--- config.mk ---
export PLATFORM = asap7
export DESIGN_NAME = pipeline_exec_ctrl
export DESIGN_NICKNAME = d
export VERILOG_FILES = /design/src/rtl/pipeline_exec_ctrl.sv
export SDC_FILE = /design/constraint.sdc
export NUM_CORES = 1
export LEC_CHECK = 0
export ABC_AREA = 1
export ABC_CLOCK_PERIOD_IN_PS = 409
export BUFFER_PORTS_ARGS = -buffer_cell BUFx2_ASAP7_75t_R
export CORE_AREA = 1 1 10.4 10.6
export CORNER = TC
export DETAILED_ROUTE_END_ITERATION = 10
export DIE_AREA = 0 0 11.4 11.6
export HOLD_SLACK_MARGIN = 2.0
export PLACE_DENSITY = 0.74
export SYNTH_ARGS = -nofsm -noshare
export SYNTH_HDL_FRONTEND = slang
export SYNTH_SLANG_ARGS = --single-unit
--- constraint.sdc ---
# times in ps, capacitances in fF
create_clock -name i_clk -period 409 [get_ports i_clk]
set_clock_uncertainty 20 [all_clocks]
set_input_delay 61.35 -clock i_clk [delete_from_list [all_inputs] [get_ports i_clk]]
set_output_delay 61.35 -clock i_clk [all_outputs]
set_load 10 [all_outputs]
--- src/rtl/pipeline_exec_ctrl.sv ---
// ============================================================================
// Module   : pipeline_exec_ctrl
// Brief    : Debug-unit execution controller: run/step/stop sequencing of the
//            MIPS pipeline stage enable, halt detection, enabled-cycle counter.
// Revision : 1.0 - initial release
// ============================================================================
`default_nettype none

module pipeline_exec_ctrl #(
  parameter int NB_CMD    = 2,
  parameter int NB_CYCLES = 32,
  parameter int NB_STATE  = 2
) (
  input  logic                 i_clk,
  input  logic                 i_reset,
  input  logic                 i_cmd_valid,
  input  logic [NB_CMD-1:0]    i_cmd,
  output logic                 o_cmd_ready,
  input  logic                 i_halt_wb,
  input  logic                 i_cnt_clr,
  output logic                 o_dunit_clk_en,
  output logic                 o_done,
  output logic                 o_halted,
  output logic                 o_cmd_err,
  output logic [NB_STATE-1:0]  o_state,
  output logic [NB_CYCLES-1:0] o_cycle_cnt
);

  localparam logic [NB_CMD-1:0]    c_CMD_RUN  = NB_CMD'(1);
  localparam logic [NB_CMD-1:0]    c_CMD_STEP = NB_CMD'(2);
  localparam logic [NB_CMD-1:0]    c_CMD_STOP = NB_CMD'(3);
  localparam logic [NB_CYCLES-1:0] c_CNT_MAX  = {NB_CYCLES{1'b1}};

  typedef enum logic [1:0] {
    ST_IDLE   = 2'b00,
    ST_RUN    = 2'b01,
    ST_STEP   = 2'b10,
    ST_HALTED = 2'b11
  } state_t;

  state_t                r_state;
  state_t                w_state_nxt;
  logic                  r_done;
  logic                  r_err;
  logic                  w_done_nxt;
  logic                  w_err_nxt;
  logic                  w_accept;
  logic                  w_cmd_run_or_step;
  logic                  w_en;
  logic [NB_CYCLES-1:0]  r_cnt;

  // Enable and ready are decoded from registered state, but reset masks them
  // at once so a mid-run reset freezes the pipeline in the same cycle.
  assign w_en        = ((r_state == ST_RUN) || (r_state == ST_STEP)) && !i_reset;
  assign o_cmd_ready = (r_state != ST_STEP) && !i_reset;
  assign w_accept    = i_cmd_valid && o_cmd_ready;
  assign w_cmd_run_or_step = (i_cmd == c_CMD_RUN) || (i_cmd == c_CMD_STEP);

  always_comb begin
    w_state_nxt = r_state;
    w_done_nxt  = 1'b0;
    w_err_nxt   = 1'b0;
    case (r_state)
      ST_IDLE: begin
        if (w_accept && (i_cmd == c_CMD_RUN))  w_state_nxt = ST_RUN;
        if (w_accept && (i_cmd == c_CMD_STEP)) w_state_nxt = ST_STEP;
      end
      ST_RUN: begin
        // A retiring HALT takes priority and silently consumes any command.
        if (i_halt_wb) begin
          w_state_nxt = ST_HALTED;
          w_done_nxt  = 1'b1;
        end else if (w_accept && (i_cmd == c_CMD_STOP)) begin
          w_state_nxt = ST_IDLE;
        end else if (w_accept && w_cmd_run_or_step) begin
          w_err_nxt = 1'b1;
        end
      end
      ST_STEP: begin
        w_state_nxt = i_halt_wb ? ST_HALTED : ST_IDLE;
        w_done_nxt  = 1'b1;
      end
      ST_HALTED: begin
        if (w_accept && (i_cmd == c_CMD_STOP))      w_state_nxt = ST_IDLE;
        else if (w_accept && w_cmd_run_or_step)     w_err_nxt   = 1'b1;
      end
      default: w_state_nxt = ST_IDLE;
    endcase
  end

  always_ff @(posedge i_clk) begin
    if (i_reset) begin
      r_state <= ST_IDLE;
      r_done  <= 1'b0;
      r_err   <= 1'b0;
    end else begin
      r_state <= w_state_nxt;
      r_done  <= w_done_nxt;
      r_err   <= w_err_nxt;
    end
  end

  always_ff @(posedge i_clk) begin
    if (i_reset || i_cnt_clr) begin
      r_cnt <= '0;
    end else if (w_en && (r_cnt != c_CNT_MAX)) begin
      r_cnt <= r_cnt + 1'b1;
    end
  end

  assign o_dunit_clk_en = w_en;
  assign o_done         = r_done;
  assign o_cmd_err      = r_err;
  assign o_halted       = (r_state == ST_HALTED);
  assign o_state        = NB_STATE'(r_state);
  assign o_cycle_cnt    = r_cnt;

endmodule

`default_nettype wire

==> flow_summary_export.csv, run 1 <==
group,metric,value,unit
setup_path,rrSetupSlack,56,ps
place,post-place-ws,57.9,ps
die,die_area,132,um2
sta,tightest_slew,124,ps
setup_path,r2r-end,"o_cycle_cnt[11]$_SDFFE_PP0P_",
route,drc_errors,0,
synth,syn_area_per_cell,0.115,um2
setup_path,path_class,"reg2reg",
final_layout,design_area,43.9,um2
route,wire_per_inst,1.53,um
clocking,cts_tree,"built",
global_route,grt_pass1_vias,2710,
clocking,cts.sinks,36,
power_and_ir_drop,ir_drop,0.981,mV
sta,fmax,2830,MHz
route,drt_first_pass_iters,2,
clocking,cts_resized,0,
power_and_ir_drop,p_switching,58.3,uW
final_layout,n_fill_cell,514,
worst_hold_path,holdCritStartpoint,"i_halt_wb",
synth,synthAdderAreaFrac,0,
setup_path,worstSetupEndpointType,"flop",
synth,synthesis.nets,341,
route,routed_via_density,5.97,
clocking,clock-root-buffer,"BUFx2",
route,vias,2697,
power_and_ir_drop,power.density,4450,nW/um2
sta,maxSlewHeadroom,0.612,
global_route,grt_max_degree,36,
place,port_buffers,45,
sta,fin_ws,56.3,ps
setup_path,required,427,ps
route,drt_wl_total,690,um
outcome,outcome,"complete, no violations",
die,die_x,11.4,um
synth,synth-simple-area-share,0.385,
setup_path,path_max_fanout,28,
clocking,htree_levels,2,
power_and_ir_drop,swShare,0.298,
worst_hold_path,min_path_cells,2,
sta,fin_crit,353,ps
clocking,cts_hold_buf,1,
final_layout,diodes,0,
place,gp_congestion,0.557,
sta,finalSetupTns,0,ps
clocking,cts_setup_buffers,0,
clocking,insertion_delay,53,ps
sta,final-setup-viol-count,0,
die,core-area,88.3,um2
sta,hold_violations,0,
global_route,overflow,0,
synth,yosys_warnings,1,
clocking,cts_max_path_buffers,2,
power_and_ir_drop,power.internal,137,uW
synth,synth_compound_area_frac,0.197,
die,die_h,11.6,um
power_and_ir_drop,p_leak,36.1,nW
power_and_ir_drop,comb_power_share,0.154,
route,drtIter0Drc,55,
synth,syn_inst,334,
clocking,path_clk_slew,32,ps
sta,hold-worst-slack,8.84,ps
place,dp_hpwl,550,um
die,boundaryPins,46,
global_route,track_usage,0.0662,
synth,synth_seq_cells,36,
final_layout,regArea,10.5,um2
worst_hold_path,hold_path_end,"o_done$_SDFF_PP0_",
setup_path,cp_data_arrival_time,371,ps
power_and_ir_drop,clkPwrFrac,0.304,
job,maxCapViolations,0,
setup_path,crit_path_start_kind,"flop",
global_route,grt_pass1_wl,1.17,mm
die,start_util,0.433,
setup_path,critPathLaunch,"o_cycle_cnt[0]$_SDFFE_PP0P_",
final_layout,multiInputGateArea,24.5,um2
route,drtAntennaViolNets,0,
place,place_area,43.2,um2
synth,syn-cell-area,38.3,um2
synth,synth-xor-area-share,0.0587,
final_layout,nNetsFinal,389,
synth,yosysSeqAreaShare,0.274,
clocking,tritoncts.num_buffers,5,
sta,final-max-slew-violation-count,0,
power_and_ir_drop,total_power,196,uW
final_layout,syn_to_final_growth,14.9,%
die,num_rows,35,
synth,synthDistinctLibCells,21,
setup_path,r2r-start,"o_cycle_cnt[0]$_SDFFE_PP0P_",
worst_hold_path,worstHoldPathType,"in2reg",
setup_path,reg2reg_depth,8,
sta,finalCritPeriodShare,0.862,
final_layout,drive_gt1_frac,0.233,
synth,synth_comb_area_leader,"simple AND/OR/NAND/NOR gates",
sta,rsz0062_at_grt,"no",
power_and_ir_drop,p_seq_frac,0.542,
kinds of logic after synthesis:
group	after synthesis
and+or+nand+nor	155
AOI/OAI and AO/OA	65
DFF	36
xor gates and xnor gates	14
buffers and inverters	64
synth_stat cells:
| cell type | instances | area, um2 |
|---|---|---|
| NAND2x1 | 66 | 5.77 |
| NOR2x1 | 56 | 4.90 |
| INVx1 | 55 | 2.41 |
| AOI21x1 | 38 | 4.43 |
| DFFHQNx1 | 36 | 10.5 |
| OAI21x1 | 18 | 2.10 |
| XOR2x2 | 14 | 2.25 |
| AND2x2 | 7 | 0.612 |
| NAND3x1 | 7 | 1.12 |
| AND3x1 | 6 | 0.525 |
| BUFx2 | 6 | 0.437 |
| NOR3x1 | 6 | 0.962 |
| OA21x2 | 6 | 0.612 |
| OR3x1 | 3 | 0.262 |
| BUFx6f | 2 | 0.292 |
| NAND2x2 | 2 | 0.292 |
| NOR2x2 | 2 | 0.292 |
| AO21x1 | 1 | 0.0875 |
| AOI221x1 | 1 | 0.204 |
| INVx4 | 1 | 0.0875 |
| OA211x2 | 1 | 0.117 |
final cells by class:
cell class                 instances  share of cell area
inverter                          56              0.0567
clock buffer                       7              0.0146
timing repair buffer              49              0.0849
sequential                        36               0.239
tap                               70              0.0464
multi-input combinational        234               0.558
registers in the layout, summed over array words and instances (netlist names):
name and cells:
o_state 2, o_done 1, o_cmd_err 1, o_cycle_cnt 32
critical path, cell delays in order (launching register included):
cell,delay (ps)
DFFHQNx1,81
NOR2x2,29
NAND2x2,30
NOR2x2,32
NAND2x2,31
OAI21x1,23
INVx4,45
OAI21x1,23
AOI21x1,15
metal layers:
metal / vias to the layer above / part of all wire / GRT usage / wire length, um
M7: - / 0 / 0 / 0
M2: 1426 / 0.39 / 0.142 / 270
M6: 0 / 0 / 0 / 0
M3: 115 / 0.51 / 0.142 / 352
M5: 0 / 0.032 / 0.0168 / 22
M4: 34 / 0.064 / 0.0189 / 44
M1: 1122 / - / - / -
placed cells by master, fill, tap and decap left out:
| cell type | count |
|---|---|
| AOI21x1 | 38 |
| BUFx3 | 1 |
| INVx1 | 55 |
| OA211x2 | 1 |
| OAI21x1 | 18 |
| XOR2x2 | 14 |
| OA21x2 | 6 |
| INVx4 | 1 |
| AOI221x1 | 1 |
| BUFx10 | 1 |
| DFFHQNx1 | 36 |
| NOR2x2 | 2 |
| OR3x1 | 3 |
| NAND3x1 | 7 |
| AND2x2 | 7 |
| AO21x1 | 1 |
| NAND2x1 | 66 |
| NOR3x1 | 6 |
| NOR2x1 | 56 |
| BUFx6f | 2 |
| NAND2x2 | 2 |
| AND3x1 | 6 |
| BUFx2 | 52 |
power groups by stage:
stage | logic (mW) | clock network [mW] | registers [mW]
after global routing | 0.0314 | 0.0633 | 0.106
after CTS | 0.0304 | 0.0603 | 0.106
after detailed placement | 0.0302 | 0 | 0.111
final | 0.0301 | 0.0596 | 0.106
after floorplan | 0.0263 | 0 | 0.111
after global placement | 0.0300 | 0 | 0.111
metrics by stage:
step	cells	utilization
2_1_floorplan	334	-
3_3_place_gp	444	0.490
3_5_place_dp	444	0.490
4_1_cts	452	0.498
5_1_grt	452	0.498
6_report	452	0.498
worst max path at each step:
stage	endpoint	slack (ps)	cells after the start
2_1_floorplan	o_cycle_cnt[11]$_SDFFE_PP0P_	9	8
3_3_place_gp	o_cycle_cnt[9]$_SDFFE_PP0P_	66	8
3_5_place_dp	o_cycle_cnt[9]$_SDFFE_PP0P_	58	8
4_1_cts	o_cycle_cnt[26]$_SDFFE_PP0P_	57	8
5_1_grt	o_cycle_cnt[24]$_SDFFE_PP0P_	42	8
6_report	o_cycle_cnt[11]$_SDFFE_PP0P_	56	8
Power figures use the tool's default switching activity.
==> run 2: changes to the inputs <==
==> constraint.sdc (replaced) <==
# times in ps, capacitances in fF
create_clock -name i_clk -period 409 [get_ports i_clk]
set_clock_uncertainty 20 [all_clocks]
set_input_delay 81.8 -clock i_clk [delete_from_list [all_inputs] [get_ports i_clk]]
set_output_delay 81.8 -clock i_clk [all_outputs]
set_load 10 [all_outputs]
==> run 2 against run 1 <==
Against the previous run:
- sequential share of layout area about the same
- clock power rose by 0.7%
- cell count unchanged
- critical path depth stayed put
- via count grew 1.3%
- combinational power about the same
- highest routed layer unchanged
==> flow_summary_export.csv, run 2 (synthesis gave the netlist of run 1 again) <==
group,metric,value,unit
outcome,outcome,"complete, no violations",
clocking,cts.sinks,36,
route,wl_m2,280,um
setup_path,required,431,ps
final_layout,final_common_cell,"NAND2x1",
route,wl_m3,348,um
sta,fmax,2760,MHz
global_route,grt_busiest_layer,"M2",
setup_path,path_max_fanout,35,
final_layout,diodes,0,
global_route,overflow,0,
setup_path,reg2reg_depth,8,
clocking,cts_tree,"built",
final_layout,largest_reg_flops,32,
route,routed_via_density,6.04,
route,drt_wl_total,695,um
sta,finalCritPeriodShare,0.885,
clocking,cts_setup_buffers,0,
route,drt_first_pass_iters,4,
clocking,htree_levels,2,
global_route,grt_pass1_vias,2719,
sta,rsz0062_at_grt,"no",
die,num_rows,35,
route,vias,2732,
clocking,cts_hold_buf,0,
power_and_ir_drop,power.density,4470,nW/um2
job,maxCapViolations,0,
final_layout,post-route-util,0.497,
sta,maxSlewHeadroom,0.578,
global_route,m2_usage,0.142,
sta,tightest_slew,135,ps
setup_path,rrSetupSlack,47,ps
setup_path,path_class,"reg2reg",
global_route,grt_pass1_wl,1.18,mm
clocking,cts_resized,0,
clocking,cts_max_path_buffers,2,
route,route.m4.wl,40,um
setup_path,cp_data_arrival_time,384,ps
clocking,clock-root-buffer,"BUFx2",
global_route,grt_use_m3,0.138,
place,dp_hpwl,553,um
die,die_h,11.6,um
setup_path,r2r-start,"o_cycle_cnt[0]$_SDFFE_PP0P_",
route,drtIter0Drc,31,
final_layout,nNetsFinal,389,
global_route,use_m4,0.0189,
die,core-area,88.3,um2
setup_path,r2r-end,"o_cycle_cnt[7]$_SDFFE_PP0P_",
power_and_ir_drop,p_leak,36.0,nW
die,die_area,132,um2
setup_path,crit_path_start_kind,"flop",
route,drc_errors,0,
setup_path,crit_end,"o_cycle_cnt[7]$_SDFFE_PP0P_",
route,wire_per_inst,1.54,um
sta,hold_violations,0,
final_layout,syn_to_final_growth,14.7,%
worst_hold_path,worstHoldPathType,"in2reg",
final_layout,drive_gt1_frac,0.233,
clocking,path_clk_slew,34,ps
place,gp_congestion,0.556,
sta,finalSetupTns,0,ps
die,die_x,11.4,um
setup_path,worstSetupEndpointType,"flop",
sta,fin_crit,362,ps
die,boundaryPins,46,
sta,final-setup-viol-count,0,
die,start_util,0.433,
global_route,grt_max_degree,36,
place,port_buffers,45,
setup_path,critPathLaunch,"o_cycle_cnt[0]$_SDFFE_PP0P_",
clocking,insertion_delay,53,ps
clocking,tritoncts.num_buffers,5,
final_layout,final_cell_mix,"NAND2x1 (66), NOR2x1 (56), INVx1 (55), BUFx2 (51), AOI21x1 (38)",
route,drtAntennaViolNets,0,
sta,final-max-slew-violation-count,0,
global_route,track_usage,0.0659,
power_and_ir_drop,ir_drop,1.20,mV
==> run 2: power breakdown <==
part           leakage, nW  switching (mW)  internal (mW)
clock network        0.716          0.0349         0.0251
logic                 27.4          0.0228        0.00731
registers             7.88         0.00116          0.105
==> run 2: worst max-delay path, stage by stage, from the launching register on <==
cell and delay (ps):
DFFHQNx1 82, NOR2x2 29, NAND2x2 30, NOR2x2 31, NAND2x2 31, OAI21x1 23, BUFx6f 39, OAI21x1 22
AND2x2 22
==> run 2: final cells by class <==
cell class | count | area, um2
fillers | 515 | 44.4
well taps | 70 | 2.04
multi-input cells | 234 | 24.5
flip-flops and latches | 36 | 10.5
repair buffers | 49 | 3.69
inverters | 56 | 2.49
clock buffers | 7 | 0.642
==> run 2: metal layers <==
| metal | vias up | share of wire |
|---|---|---|
| M1 | 1122 | - |
| M2 | 1459 | 0.40 |
| M3 | 116 | 0.50 |
| M4 | 35 | 0.058 |
| M5 | 0 | 0.037 |
| M6 | 0 | 0 |
| M7 | - | 0 |
==> run 2: how the worst min path moves through the flow <==
stage	from	to	slack, ps	cells after the start
floorplan	o_cycle_cnt[31]$_SDFFE_PP0P_	o_cycle_cnt[31]$_SDFFE_PP0P_	36	1
global placement	o_cycle_cnt[31]$_SDFFE_PP0P_	o_cycle_cnt[31]$_SDFFE_PP0P_	39	1
detailed placement	o_cycle_cnt[31]$_SDFFE_PP0P_	o_cycle_cnt[31]$_SDFFE_PP0P_	39	1
CTS	i_reset	o_state[1]$_SDFFE_PP0P_	20	2
global route	i_reset	o_state[1]$_SDFFE_PP0P_	18	2
finish	i_reset	o_state[1]$_SDFFE_PP0P_	21	2
==> run 2: through the flow <==
step           hold slack [ps]  power [mW]  setup slack (ps)  cell area, um2  cells
6_report                  21.0       0.196              46.8            43.9    452
4_1_cts                   19.9       0.197              47.9            43.9    452
5_1_grt                   18.2       0.201              37.9            43.9    452
3_3_place_gp              38.7       0.141              65.3            43.3    445
2_1_floorplan             36.1       0.137              8.72            38.3    334
3_5_place_dp              38.8       0.141              58.6            43.3    445
==> run 3: changes to the inputs <==
Settings changed: CORE_AREA 1 1 10.4 10.6 to 1 1 10.9 11.1, CTS_BUF_LIST set to BUFx2_ASAP7_75t_R BUFx4_ASAP7_75t_R BUFx8_ASAP7_75t_R, DIE_AREA 0 0 11.4 11.6 to 0 0 11.9 12.1, PLACE_DENSITY 0.74 to 0.69.
==> run 3 against run 2 <==
Against the previous run:
- cell count grew 1.1%
- sequential power about the same
- clock-buffer cell count grew 1
- fmax grew 2.1%
- die area rose by 8.9%
- critical path depth shrank 4
- final area increased by 0.37%
- critical path type is now reg2out
- wire length fell by 0.58%
- clock power about the same
- largest cell class unchanged
- register-to-register slack better by 8 ps
- global-route usage down 0.49 points
- via count down 2.3%
==> flow_summary_export.csv, run 3 (synthesis gave the netlist of run 1 again) <==
group,metric,value,unit
power_and_ir_drop,power.density,4440,nW/um2
power_and_ir_drop,p_leak,36.0,nW
route,routed_via_density,5.84,
sta,fmax,2820,MHz
die,die_x,11.9,um
place,dp_hpwl,561,um
final_layout,regArea,10.5,um2
setup_path,critPathLaunch,"o_state[0]$_SDFFE_PP0P_",
job,maxCapViolations,0,
clocking,htree_levels,2,
final_layout,diodes,0,
route,drt_wl_total,691,um
clocking,clock-root-buffer,"BUFx2",
power_and_ir_drop,ir_drop,1.43,mV
global_route,grt_busiest_layer,"M2",
sta,finalSetupTns,0,ps
place,place_area,43.4,um2
final_layout,largest_reg_flops,32,
global_route,track_usage,0.0610,
power_and_ir_drop,p_seq_frac,0.542,
clocking,cts_setup_buffers,0,
sta,finalCritPeriodShare,0.867,
sta,fin_crit,355,ps
final_layout,design_area,44.1,um2
global_route,grt_use_m3,0.121,
power_and_ir_drop,power.internal,138,uW
global_route,overflow,0,
final_layout,final_cell_mix,"NAND2x1 (66), NOR2x1 (56), INVx1 (55), BUFx2 (52), AOI21x1 (38)",
clocking,cts_tree,"built",
setup_path,path_cells,"AND2x2 -> OR3x1 -> INVx1 -> BUFx2",
power_and_ir_drop,comb_power_share,0.153,
setup_path,r2r-end,"o_cycle_cnt[26]$_SDFFE_PP0P_",
clocking,path_clk_slew,31,ps
final_layout,n_fill_cell,538,
global_route,grt_max_degree,36,
place,port_buffers,45,
route,drtAntennaViolNets,0,
sta,maxSlewHeadroom,0.667,
die,start_util,0.390,
die,core-area,98.2,um2
place,post-place-ws,58.8,ps
worst_hold_path,worstHoldPathType,"in2reg",
setup_path,cp_data_arrival_time,253,ps
global_route,use_m4,0.0222,
power_and_ir_drop,swShare,0.297,
clocking,tritoncts.num_buffers,5,
outcome,outcome,"complete, no violations",
global_route,grt_pass1_wl,1.15,mm
setup_path,worst_path_max_delay_cell,"DFFHQNx1",
die,num_rows,37,
final_layout,final_common_cell,"NAND2x1",
global_route,grt_pass1_vias,2555,
place,gp_congestion,0.538,
final_layout,syn_to_final_growth,15.2,%
setup_path,cpPeakStageDelay,72,ps
power_and_ir_drop,clkPwrFrac,0.305,
route,vias,2668,
clocking,cts.sinks,36,
setup_path,required,307,ps
sta,tightest_slew,107,ps
global_route,m2_usage,0.137,
final_layout,drive_gt1_frac,0.235,
final_layout,post-route-util,0.449,
setup_path,reg2reg_depth,8,
route,drt_first_pass_iters,2,
setup_path,r2r-start,"o_cycle_cnt[0]$_SDFFE_PP0P_",
sta,rsz0062_at_grt,"no",
setup_path,rrSetupSlack,55,ps
setup_path,path_max_fanout,5,
final_layout,nNetsFinal,389,
power_and_ir_drop,p_switching,58.2,uW
route,drc_errors,0,
clocking,insertion_delay,54,ps
clocking,cts_hold_buf,0,
setup_path,worstSetupEndpointType,"output port",
setup_path,crit_path_start_kind,"flop",
route,drtIter0Drc,28,
route,wire_per_inst,1.51,um
sta,fin_ws,54.2,ps
setup_path,crit_end,"o_dunit_clk_en",
die,die_h,12.1,um
final_layout,multiInputGateArea,24.5,um2
setup_path,path_class,"reg2out",
sta,final-max-slew-violation-count,0,
sta,final-setup-viol-count,0,
clocking,cts_max_path_buffers,2,
die,die_area,144,um2
clocking,cts_resized,0,
sta,hold_violations,0,
die,boundaryPins,46,
run 3: changes by cell type in the layout (fill, tap and decap cells not counted), sizes merged:
| cell | previous run | this run |
|---|---|---|
| BUF | 56 | 57 |
run 3: power groups by stage:
stage	Clock [mW]	Combinational, mW	Sequential (mW)
finish	0.0597	0.0300	0.106
global route	0.0636	0.0314	0.106
global placement	0	0.0301	0.111
floorplan	0	0.0263	0.111
detailed placement	0	0.0304	0.111
CTS	0.0600	0.0304	0.106
run 3: worst min-delay path by stage:
stage | endpoint | startpoint | slack (ps) | cells past startpoint
3_3_place_gp | o_cycle_cnt[31]$_SDFFE_PP0P_ | o_cycle_cnt[31]$_SDFFE_PP0P_ | 39 | 1
5_1_grt | o_state[1]$_SDFFE_PP0P_ | i_reset | 20 | 2
4_1_cts | o_state[1]$_SDFFE_PP0P_ | i_reset | 22 | 2
3_5_place_dp | o_cycle_cnt[31]$_SDFFE_PP0P_ | o_cycle_cnt[31]$_SDFFE_PP0P_ | 39 | 1
2_1_floorplan | o_cycle_cnt[31]$_SDFFE_PP0P_ | o_cycle_cnt[31]$_SDFFE_PP0P_ | 36 | 1
6_report | o_state[1]$_SDFFE_PP0P_ | i_reset | 23 | 2
run 3: layout make-up:
type / instances / area share
multi-input cells: 234 / 0.557
inverters: 56 / 0.0566
clock buffers: 8 / 0.0156
repair buffers: 49 / 0.0837
flip-flops and latches: 36 / 0.238
well taps: 74 / 0.0490
run 3: worst max-delay path, delay by kind of cell, from the launching register on:
family	cells	cell delay, ps
flip-flops	1	72
buffers and inverters	2	60
AND/OR/NAND/NOR	2	68
run 3: metal layers:
layer  share of wire  wire length [um]  up-vias
M7                 0                 0        -
M4             0.065                45       33
M2              0.41               282     1411
M5             0.032                22        0
M1                 -                 -     1123
M6                 0                 0        0
M3              0.49               339      101
run 3: stage by stage:
stage          instances  hold slack (ps)  power, mW
5_1_grt              457             20.1      0.201
6_report             457             23.3      0.196
2_1_floorplan        334             36.1      0.137
4_1_cts              457             21.5      0.197
3_3_place_gp         449             38.8      0.141
3_5_place_dp         449             39.0      0.141
